**config.mk**
```make
export PLATFORM = asap7
export DESIGN_NAME = alu_4bit
export DESIGN_NICKNAME = d
export VERILOG_FILES = /design/src/rtl/alu_4bit.sv
export SDC_FILE = /design/constraint.sdc
export NUM_CORES = 1
export LEC_CHECK = 0
export ABC_AREA = 1
export BUFFER_PORTS_ARGS = -buffer_cell BUFx2_ASAP7_75t_R
export CAP_MARGIN = 10
export CORE_AREA = 3 3 11.1 10.5
export CORNER = WC
export DETAILED_ROUTE_END_ITERATION = 16
export DIE_AREA = 0 0 14.1 13.5
export PLACE_DENSITY = 0.52
export SETUP_SLACK_MARGIN = 30.0
export SLEW_MARGIN = 20
export SYNTH_ARGS = -nofsm -noshare
export SYNTH_HDL_FRONTEND = slang
export SYNTH_SLANG_ARGS = --single-unit
export TNS_END_PERCENT = 100
```
**constraint.sdc**
```tcl
# times in ps, capacitances in fF
create_clock -name clk -period 880 [get_ports clk]
set_clock_uncertainty 5 [all_clocks]
set_input_delay 88 -clock clk [delete_from_list [all_inputs] [get_ports clk]]
set_output_delay 88 -clock clk [all_outputs]
set_load 1 [all_outputs]
```
**src/rtl/alu_4bit.sv**
```systemverilog
// alu_4bit: 4-bit ALU with 16 operations selected by m.
// The result and signed-overflow flag are registered, so both reflect the
// operands sampled on the previous rising edge of clk.
//
// Ports:
//   clk       in   1  rising-edge clock
//   rst       in   1  asynchronous active-high reset, clears r and overflow
//   a         in   4  operand A; sole source for shift/rotate ops
//   b         in   4  operand B; unused for m >= 8
//   cin       in   1  carry/borrow in; used only by ADD (m=0) and SUB (m=1)
//   m         in   4  operation select
//   r         out  4  registered result
//   overflow  out  1  registered signed-overflow flag
//
// Op map:
//   0 ADD   1 SUB   2 CMP(unsigned)   3 AND   4 OR   5 XOR   6 NOR   7 XNOR
//   8 SLL0  9 SLL1  10 SRL0  11 SRL1  12 SLA  13 SRA  14 ROL  15 ROR
module alu_4bit (
   input  logic       clk,
   input  logic       rst,
   input  logic [3:0] a,
   input  logic [3:0] b,
   input  logic       cin,
   input  logic [3:0] m,
   output logic [3:0] r,
   output logic       overflow
);

   logic [3:0] sum;
   logic [3:0] diff;
   logic [3:0] r_nxt;
   logic       ov_nxt;

   // Carry/borrow out of bit 3 is intentionally dropped: results wrap mod 16.
   assign sum  = a + b + {3'b000, cin};
   assign diff = a - b - {3'b000, cin};

   always_comb begin
      r_nxt  = 4'b0000;
      ov_nxt = 1'b0;
      case (m)
         4'd0: begin
            r_nxt  = sum;
            ov_nxt = (a[3] == b[3]) && (sum[3] != a[3]);
         end
         4'd1: begin
            r_nxt  = diff;
            ov_nxt = (a[3] != b[3]) && (diff[3] != a[3]);
         end
         4'd2:  r_nxt = {1'b0, (a > b), (a == b), (a < b)};
         4'd3:  r_nxt = a & b;
         4'd4:  r_nxt = a | b;
         4'd5:  r_nxt = a ^ b;
         4'd6:  r_nxt = ~(a | b);
         4'd7:  r_nxt = ~(a ^ b);
         4'd8:  r_nxt = {a[2:0], 1'b0};
         4'd9:  r_nxt = {a[2:0], 1'b1};
         4'd10: r_nxt = {1'b0, a[3:1]};
         4'd11: r_nxt = {1'b1, a[3:1]};
         4'd12: begin
            // Arithmetic left shift overflows when the sign bit changes.
            r_nxt  = {a[2:0], 1'b0};
            ov_nxt = a[3] ^ a[2];
         end
         4'd13: r_nxt = {a[3], a[3:1]};
         4'd14: r_nxt = {a[2:0], a[3]};
         4'd15: r_nxt = {a[0], a[3:1]};
         default: begin
            r_nxt  = 4'b0000;
            ov_nxt = 1'b0;
         end
      endcase
   end

   always_ff @(posedge clk or posedge rst) begin
      if (rst) begin
         r        <= 4'b0000;
         overflow <= 1'b0;
      end else begin
         r        <= r_nxt;
         overflow <= ov_nxt;
      end
   end

endmodule

```
==> impl_metrics.py, run 1 <==
metrics = {
    "grt": {
        "top_usage_layer": "M2",
        "grt_pass1_vias": 1205,
        "grt_pass1_wl_um": 578,
        "use_m4_pct": 1.46,
        "gr-total-overflow": 0,
        "grt_max_degree": 11,
        "use_m2_pct": 5.03,
        "grt_util_all_layers_pct": 2.37,
        "use_m3_pct": 4.02,
    },
    "power": {
        "p_int_w": 0.0000149,
        "switching_share_pct": 42.1,
        "pwr-share-clk_pct": 21.2,
        "ir_worst_vdd_v": 0.000198,
        "seqPwrFrac_pct": 20.0,
        "power_switching_w": 0.0000110,
        "powerDensity_nw_per_um2": 1340,
        "leakage_nw": 198,
        "p_comb_share_pct": 58.8,
    },
    "final_layout": {
        "multi_input_area_um2": 12.8,
        "layout-drive-gt1-share_pct": 36.9,
        "utilization_pct": 34.6,
        "seq_area_um2": 1.90,
        "nets": 197,
        "n_antenna_cell": 0,
        "final_cell_mix": "BUFx2, INVx1, NOR2x1",
        "final_common_cell": "BUFx2",
        "nFillCells": 308,
        "areaGrowthSynthToFinish_pct": 15.6,
    },
    "logic_synthesis": {
        "seq_area_frac_synth_pct": 11.2,
        "synth_top_cell_area_share_pct": 11.2,
        "ys_warn_count": 1,
        "yosys-top-cells-area": "DFFASRHQNx1, NOR2x1, NAND2x1, FAx1, INVx1",
        "yosysTopAreaCell": "DFFASRHQNx1",
        "syn_inst": 154,
        "synth_seq_cells": 5,
        "synth_cell_types": 33,
        "netlist_area_um2": 16.9,
        "syn_area_per_cell_um2": 0.110,
    },
    "detailed_routing": {
        "vias": 1272,
        "drt-pass1-iter-count": 4,
        "route.detailed.drc": 0,
        "drt_iter0_drc": 25,
        "dr_wl_m4_um": 44,
        "avgRoutedWirePerCell_um": 1.60,
        "route.m3.wl_um": 153,
        "wl_m2_um": 140,
        "vias_per_cell": 5.58,
        "postRouteAntennaNets": 0,
        "wl_um": 364,
    },
    "clocking": {
        "cts_resized": 0,
        "cts.htree.levels": 1,
        "clockRootBuffer": "BUFx2",
        "clock_path_buffers": 2,
        "tritoncts": "built",
        "postCtsSetupBuffers": 0,
        "cts-buffers-inserted": 3,
        "clkSinkCount": 5,
        "clk_pin_slew_ps": 17,
        "cts_hold_buf": 0,
    },
    "sta": {
        "setup_viol": 0,
        "max_freq_mhz": 2120,
        "holdWs_ps": 44.1,
        "hold_violations": 0,
        "finalWorstSetupSlack_ps": 409,
        "fin_crit_sh_pct": 53.5,
        "worst_pin_slew_ps": 107,
        "setup_tns_ps": 0,
        "post-route-min-period_ps": 471,
        "relSlewSlack_pct": 66.6,
        "rsz0062_at_grt": "no",
        "finalMaxSlewViolations": 0,
    },
    "critical_path": {
        "critPathMaxFanout": 6,
        "crit_type": "input port to flip-flop",
        "worstSetupStartpointType": "input port",
        "cpPeakStageDelay_ps": 81,
        "cp.arrival_ps": 483,
        "worst_ep_required_time_ps": 892,
        "crit_slowest_cell": "FAx1",
        "timing.critical_path.cells": "BUFx2, INVx1, FAx1, FAx1, INVx1, FAx1, NOR3x1, NOR2x1, NAND3x1, NOR3x1, AOI21x1",
        "path_common_cell": "FAx1",
        "end_kind": "flip-flop",
    },
    "placed_design": {
        "dp_slack_ps": 355,
        "io_buffer_count": 19,
        "hpwl_um": 329,
        "finalWeightedCongestion": 0.490,
    },
    "status": {
        "run_status": "complete, no violations",
    },
    "floorplan": {
        "core-area_um2": 56.5,
        "rows": 26,
        "die-area_um2": 190,
        "io_pins": 20,
        "initial_utilization_pct": 29.9,
        "chipWidth_um": 14.1,
        "die_h_um": 13.5,
    },
    "job": {
        "drv_cap": 0,
    },
    "worst_hold_path": {
        "hp-class": "input port to asynchronous set/reset pin",
    },
}
==> layout make-up <==
| class | count | area share, % |
|---|---|---|
| well taps | 52 | 7.77 |
| clock buffers | 4 | 1.49 |
| multi-input cells | 115 | 65.8 |
| flip-flops and latches | 5 | 9.71 |
| tie cells | 5 | 1.12 |
| inverters | 28 | 7.02 |
| repair buffers | 19 | 7.09 |
==> worst max-delay path: cells and delay by family <==
family / cells / cell delay (ps)
AO/OA/AOI/OAI: 1 / 19
adder cells (fa/ha/maj): 3 / 171
buffers and inverters: 3 / 99
AND/OR/NAND/NOR: 4 / 104
==> power by group through the flow <==
stage	combinational (W)	clock, W	sequential (W)
floorplan	0.0000125	0	0.00000527
global placement	0.0000156	0	0.00000528
detailed placement	0.0000155	0	0.00000528
CTS	0.0000155	0.00000563	0.00000521
global route	0.0000163	0.00000595	0.00000522
finish	0.0000153	0.00000552	0.00000521
==> layer usage <==
metal  part of all wire, %  up-vias
M6                       0        0
M3                      42       62
M1                       -      515
M2                      38      682
M7                       0        -
M5                     7.1        0
M4                      12       13
==> kinds of logic after synthesis <==
group | after synthesis | synth area share (%)
AOI/OAI and AO/OA | 28 | 19.0
xor gates and xnor gates | 6 | 5.87
adders and majority gates | 6 | 6.82
buffers and inverters | 33 | 12.4
DFF | 5 | 11.2
other | 1 | 0.259
and+or+nand+nor | 75 | 44.4
==> state kept, by name, indices dropped and copies added (netlist names) <==
signal    count
overflow      1
r             4
==> cell usage after synthesis <==
| library cell | count |
|---|---|
| NOR2x1 | 19 |
| MAJx2 | 1 |
| BUFx6f | 5 |
| INVx1 | 20 |
| XOR2x2 | 2 |
| NOR2x2 | 1 |
| FAx1 | 5 |
| AO21x2 | 1 |
| DFFASRHQNx1 | 5 |
| INVx3 | 2 |
| NOR3x1 | 2 |
| AO21x1 | 5 |
| AND2x2 | 9 |
| AND3x1 | 8 |
| OR4x1 | 2 |
| AND3x2 | 3 |
| INVx2 | 6 |
| AOI211x1 | 2 |
| AOI22x1 | 1 |
| XNOR2x1 | 2 |
| OAI21x1 | 5 |
| NAND2x1 | 15 |
| OA21x2 | 5 |
| AND3x4 | 1 |
| XNOR2x2 | 2 |
| OA211x2 | 2 |
| TIEHIx1 | 1 |
| OR3x1 | 6 |
| OA22x2 | 1 |
| NAND2x2 | 5 |
| NAND3x1 | 3 |
| OR2x4 | 1 |
| AOI21x1 | 6 |
==> worst paths after layout <==
path | start | end | slack [ps] | depth (start not counted)
max | a[0] | r[2] | 409 | 11
min | rst | r[0] | 44 | 2
max in group asynchronous | rst | overflow | 807 | 2
min in group clk | m[1] | overflow | 97 | 3
==> per-stage QoR <==
stage               cells  instance area (um^2)  power [W]
floorplan             158                  17.1  0.0000177
global placement      224                  19.2  0.0000209
detailed placement    224                  19.2  0.0000208
finish                228                  19.5  0.0000261
global route          228                  19.5  0.0000275
CTS                   228                  19.5  0.0000264
No activity file was read; power rests on OpenSTA's default activity.
==> inputs of run 2 (changes only) <==
--- a/config.mk
+++ b/config.mk
@@ -12,7 +12,7 @@
 export CORNER = WC
 export DETAILED_ROUTE_END_ITERATION = 16
 export DIE_AREA = 0 0 14.1 13.5
-export PLACE_DENSITY = 0.52
+export PLACE_DENSITY = 0.54
 export SETUP_SLACK_MARGIN = 30.0
 export SLEW_MARGIN = 20
 export SYNTH_ARGS = -nofsm -noshare
==> constraint.sdc (replaced) <==
# times in ps, capacitances in fF
create_clock -name clk -period 377 [get_ports clk]
set_clock_uncertainty 5 [all_clocks]
set_input_delay 37.7 -clock clk [delete_from_list [all_inputs] [get_ports clk]]
set_output_delay 37.7 -clock clk [all_outputs]
set_load 1 [all_outputs]
==> run 2 against run 1 <==
Combinational power rose to 2.5 times the previous value. Worst setup slack got worse by 410 ps. Sequential power rose by 130%. Critical path depth fell by 1. Via count rose by 2.2%. First-iteration DRC count fell by 84%. Critical path type unchanged. Critical endpoint unchanged. Highest routed layer unchanged.
==> impl_metrics.py, run 2 (same netlist as run 1, synthesis figures left out) <==
metrics = {
    "status": {
        "run_status": "complete, no violations",
    },
    "critical_path": {
        "critPathMaxFanout": 2,
        "crit_slowest_cell": "FAx1",
        "endpoint": "r[2]",
        "cpPeakStageDelay_ps": 83,
        "path_buf_inv": 2,
        "worst_ep_required_time_ps": 391,
        "path_common_cell": "FAx1",
        "worstSetupStartpointType": "input port",
        "timing.critical_path.cells": "BUFx4f, FAx1, FAx1, INVx1, FAx1, NOR3x1, NOR2x1, NAND3x1, NOR3x1, AOI21x1",
        "end_kind": "flip-flop",
        "path_depth": 10,
        "crit_start": "b[0]",
        "crit_family": "adder cells",
        "crit_type": "input port to flip-flop",
        "cp.arrival_ps": 389,
    },
    "job": {
        "drv_cap": 0,
    },
    "floorplan": {
        "io_pins": 20,
        "rows": 26,
        "core-area_um2": 56.5,
        "die_h_um": 13.5,
        "chipWidth_um": 14.1,
        "initial_utilization_pct": 29.9,
        "die-area_um2": 190,
    },
    "power": {
        "p_int_w": 0.0000368,
        "leakage_nw": 217,
        "powerDensity_nw_per_um2": 3090,
        "seqPwrFrac_pct": 19.1,
        "switching_share_pct": 41.8,
        "power_switching_w": 0.0000266,
        "p_comb_share_pct": 60.4,
        "pwr-share-clk_pct": 20.6,
        "ir_worst_vdd_v": 0.000607,
    },
    "clocking": {
        "tritoncts": "built",
        "cts-buffers-inserted": 3,
        "clock_path_buffers": 2,
        "clk_pin_slew_ps": 18,
        "clockRootBuffer": "BUFx2",
        "cts.htree.levels": 1,
        "clkSinkCount": 5,
    },
    "final_layout": {
        "nets": 206,
        "final_common_cell": "BUFx2",
        "areaGrowthSynthToFinish_pct": 22.1,
        "top_register": "r",
        "largest_register_ffs": 4,
        "final_cell_mix": "BUFx2, INVx1, NOR2x1",
        "seq_area_um2": 1.90,
        "layout-drive-gt1-share_pct": 40.5,
        "largestRegisters": "r: 4 flops, overflow: 1 flops",
        "multi_input_area_um2": 12.8,
        "nFillCells": 311,
        "n_antenna_cell": 0,
        "utilization_pct": 36.5,
    },
    "placed_design": {
        "hpwl_um": 342,
        "dp_slack_ps": -86.8,
        "io_buffer_count": 19,
        "finalWeightedCongestion": 0.484,
    },
    "worst_hold_path": {
        "hp-class": "input port to asynchronous set/reset pin",
    },
    "sta": {
        "fin_crit_sh_pct": 99.5,
        "worst_pin_slew_ps": 106,
        "finalMaxSlewViolations": 0,
        "setup_viol": 0,
        "max_freq_mhz": 2670,
        "rsz0062_at_grt": "yes",
        "post-route-min-period_ps": 375,
        "finalWorstSetupSlack_ps": 1.79,
        "hold_violations": 0,
        "relSlewSlack_pct": 66.9,
    },
    "detailed_routing": {
        "drt-pass1-iter-count": 2,
        "wl_um": 377,
        "avgRoutedWirePerCell_um": 1.59,
        "route.detailed.drc": 0,
        "drt_iter0_drc": 4,
        "vias_per_cell": 5.49,
        "postRouteAntennaNets": 0,
        "vias": 1300,
    },
    "grt": {
        "grt_pass1_vias": 1208,
        "grt_pass1_wl_um": 601,
        "grt_max_degree": 11,
        "grt_util_all_layers_pct": 2.45,
        "gr-total-overflow": 0,
    },
}
[run 2: power groups by stage]
stage               Clock [W]  Sequential, W  Combinational [W]
floorplan                   0      0.0000123          0.0000292
global placement            0      0.0000123          0.0000377
detailed placement          0      0.0000123          0.0000377
CTS                 0.0000132      0.0000121          0.0000384
global route        0.0000140      0.0000122          0.0000407
finish              0.0000131      0.0000121          0.0000384
[run 2: repair_timing]
action	4_1_cts	5_1_grt
hold buffers	1	0
gates resized for setup	8	1
endpoints found under the hold margin	5	0
endpoints found under the setup margin	3	3
pin swaps	7	7
setup buffers	0	1
[run 2: area by class of cell]
class | instances | share of cell area, %
multi-input combinational | 115 | 62.3
timing repair buffer | 28 | 11.3
sequential | 5 | 9.19
inverter | 28 | 7.36
tap | 52 | 7.36
clock buffer | 4 | 1.41
tie | 5 | 1.06
[run 2: routing by layer]
metal | vias up | GRT usage, % | routed length (um)
M1 | 533 | - | -
M2 | 688 | 5.51 | 150
M3 | 60 | 3.94 | 152
M4 | 19 | 1.27 | 43
M5 | 0 | 1.38 | 31
M6 | 0 | 0 | 0
M7 | - | 0 | 0
[run 2: worst min-delay path, stage by stage]
cell and delay (ps):
BUFx2 23, BUFx2 26, INVx1 29
[run 2: worst min path at each step]
| stage | from | end | slack [ps] | cells past startpoint |
|---|---|---|---|---|
| 2_1_floorplan | rst | overflow | 20 | 1 |
| 3_3_place_gp | rst | r[2] | 50 | 2 |
| 3_5_place_dp | rst | r[2] | 50 | 2 |
| 4_1_cts | rst | r[2] | 18 | 3 |
| 5_1_grt | rst | r[2] | 17 | 3 |
| 6_report | rst | r[0] | 19 | 3 |
[run 2: through the flow]
step	area (um^2)	cells	hold slack [ps]	TNS (ps)	total power (W)
floorplan	17.2	158	20.2	-15.2	0.0000415
global placement	19.9	231	50.5	-240	0.0000500
detailed placement	19.9	231	50.3	-235	0.0000500
CTS	20.5	236	18.4	-4.35	0.0000638
global route	20.6	237	16.8	-12.7	0.0000669
finish	20.6	237	18.6	0	0.0000637
==> inputs of run 3 (changes only) <==
--- a/config.mk
+++ b/config.mk
@@ -10,9 +10,11 @@
 export CAP_MARGIN = 10
 export CORE_AREA = 3 3 11.1 10.5
 export CORNER = WC
+export CTS_CLUSTER_DIAMETER = 25
 export DETAILED_ROUTE_END_ITERATION = 16
 export DIE_AREA = 0 0 14.1 13.5
 export PLACE_DENSITY = 0.54
+export RECOVER_POWER = 100
 export SETUP_SLACK_MARGIN = 30.0
 export SLEW_MARGIN = 20
 export SYNTH_ARGS = -nofsm -noshare
==> run 3 against run 2 <==
Cell area is essentially flat. Count of clock-buffer cells in the layout unchanged. Clock power is essentially flat. Flip-flop and latch count stayed put. First-iteration DRC count stayed put. Critical path depth unchanged. Via count is the same. Cell count stayed put. Die area is the same. Total power decreased by 0.11%. Sequential share of layout area about the same. Global-route usage stayed put. Critical endpoint unchanged. Largest power group unchanged. Highest routed layer unchanged.
==> impl_metrics.py, run 3 (same netlist as run 1, synthesis figures left out) <==
metrics = {
    "status": {
        "run_status": "complete, no violations",
    },
    "final_layout": {
        "nets": 206,
        "nFillCells": 312,
        "layout-drive-gt1-share_pct": 40.0,
        "top_register": "r",
        "multi_input_area_um2": 12.8,
        "n_antenna_cell": 0,
        "largest_register_ffs": 4,
        "final_common_cell": "BUFx2",
        "seq_area_um2": 1.90,
        "areaGrowthSynthToFinish_pct": 22.0,
        "final_cell_mix": "BUFx2, INVx1, NOR2x1",
        "largestRegisters": "r: 4 flops, overflow: 1 flops",
    },
    "sta": {
        "setup_tns_ps": 0,
        "finalMaxSlewViolations": 0,
        "finalWorstSetupSlack_ps": 1.79,
        "rsz0062_at_grt": "yes",
        "fin_crit_sh_pct": 99.5,
        "worst_pin_slew_ps": 106,
        "max_freq_mhz": 2670,
        "hold_violations": 0,
        "relSlewSlack_pct": 66.9,
        "post-route-min-period_ps": 375,
        "setup_viol": 0,
    },
    "floorplan": {
        "core-area_um2": 56.5,
        "chipWidth_um": 14.1,
        "die_h_um": 13.5,
        "die-area_um2": 190,
        "rows": 26,
        "initial_utilization_pct": 29.9,
        "io_pins": 20,
    },
    "critical_path": {
        "end_kind": "flip-flop",
        "critPathMaxFanout": 2,
        "cp.arrival_ps": 389,
        "crit_start": "b[0]",
        "worstSetupStartpointType": "input port",
        "worst_ep_required_time_ps": 391,
        "crit_type": "input port to flip-flop",
    },
    "clocking": {
        "clkSinkCount": 5,
        "clockRootBuffer": "BUFx2",
        "cts.htree.levels": 1,
        "clk_pin_slew_ps": 18,
        "tritoncts": "built",
        "clock_path_buffers": 2,
        "cts-buffers-inserted": 3,
    },
    "placed_design": {
        "dp_slack_ps": -86.8,
        "finalWeightedCongestion": 0.484,
        "hpwl_um": 342,
        "io_buffer_count": 19,
    },
    "power": {
        "leakage_nw": 216,
        "seqPwrFrac_pct": 19.1,
        "p_comb_share_pct": 60.3,
        "switching_share_pct": 41.8,
        "pwr-share-clk_pct": 20.6,
        "p_int_w": 0.0000368,
        "power_switching_w": 0.0000266,
        "powerDensity_nw_per_um2": 3090,
        "ir_worst_vdd_v": 0.000606,
    },
    "detailed_routing": {
        "postRouteAntennaNets": 0,
        "route.detailed.drc": 0,
        "wl_um": 377,
        "avgRoutedWirePerCell_um": 1.59,
        "drt_iter0_drc": 4,
        "vias_per_cell": 5.49,
        "drt-pass1-iter-count": 2,
        "vias": 1300,
    },
    "grt": {
        "grt_pass1_vias": 1208,
        "grt_max_degree": 11,
        "gr-total-overflow": 0,
        "grt_pass1_wl_um": 601,
        "grt_util_all_layers_pct": 2.45,
    },
    "job": {
        "drv_cap": 0,
    },
    "worst_hold_path": {
        "hp-class": "input port to asynchronous set/reset pin",
    },
}
==> run 3: power groups by stage <==
stage / combinational, W / sequential (W) / clock, W
after floorplan: 0.0000292 / 0.0000123 / 0
after global placement: 0.0000377 / 0.0000123 / 0
after detailed placement: 0.0000377 / 0.0000123 / 0
after CTS: 0.0000384 / 0.0000121 / 0.0000132
after global routing: 0.0000406 / 0.0000122 / 0.0000140
final: 0.0000384 / 0.0000121 / 0.0000131
==> run 3: path summary, 6_finish.rpt <==
kind / endpoint / cells past startpoint
min: r[0] / 3
min in group clk: overflow / 3
max in group asynchronous: overflow / 3
max: r[2] / 10
==> run 3: repair_timing <==
item	in CTS	in global routing
gates resized for setup	8	1
endpoints found under the setup margin	3	3
hold buffers	1	0
pin swaps	7	7
endpoints found under the hold margin	5	0
setup buffers	0	1
==> run 3: layout make-up <==
cell class	count	area share, %
inverters	28	7.29
tie cells	5	1.06
multi-input cells	115	62.3
flip-flops and latches	5	9.20
well taps	52	7.36
clock buffers	4	1.42
repair buffers	28	11.3
==> run 3: through the flow <==
step	cell area [um^2]	hold WS, ps	total power (W)	std cells	util [%]
2_1_floorplan	17.2	20.2	0.0000415	158	-
3_3_place_gp	19.9	50.5	0.0000500	231	35.2
3_5_place_dp	19.9	50.3	0.0000500	231	35.2
4_1_cts	20.5	18.4	0.0000638	236	36.3
5_1_grt	20.6	16.8	0.0000668	237	36.5
6_report	20.6	18.6	0.0000636	237	36.5
==> run 3: worst max-delay path, stage by stage <==
cell and delay, ps:
BUFx4f 24, FAx1 48, FAx1 40, INVx1 30, FAx1 83, NOR3x1 28, NOR2x1 25, NAND3x1 23
NOR3x1 29, AOI21x1 20
==> run 3: per-layer routing <==
layer | routed length (um) | vias up | GRT usage [%]
M1 | - | 533 | -
M3 | 152 | 60 | 3.94
M6 | 0 | 0 | 0
M4 | 43 | 19 | 1.27
M2 | 150 | 688 | 5.51
M5 | 31 | 0 | 1.38
M7 | 0 | - | 0
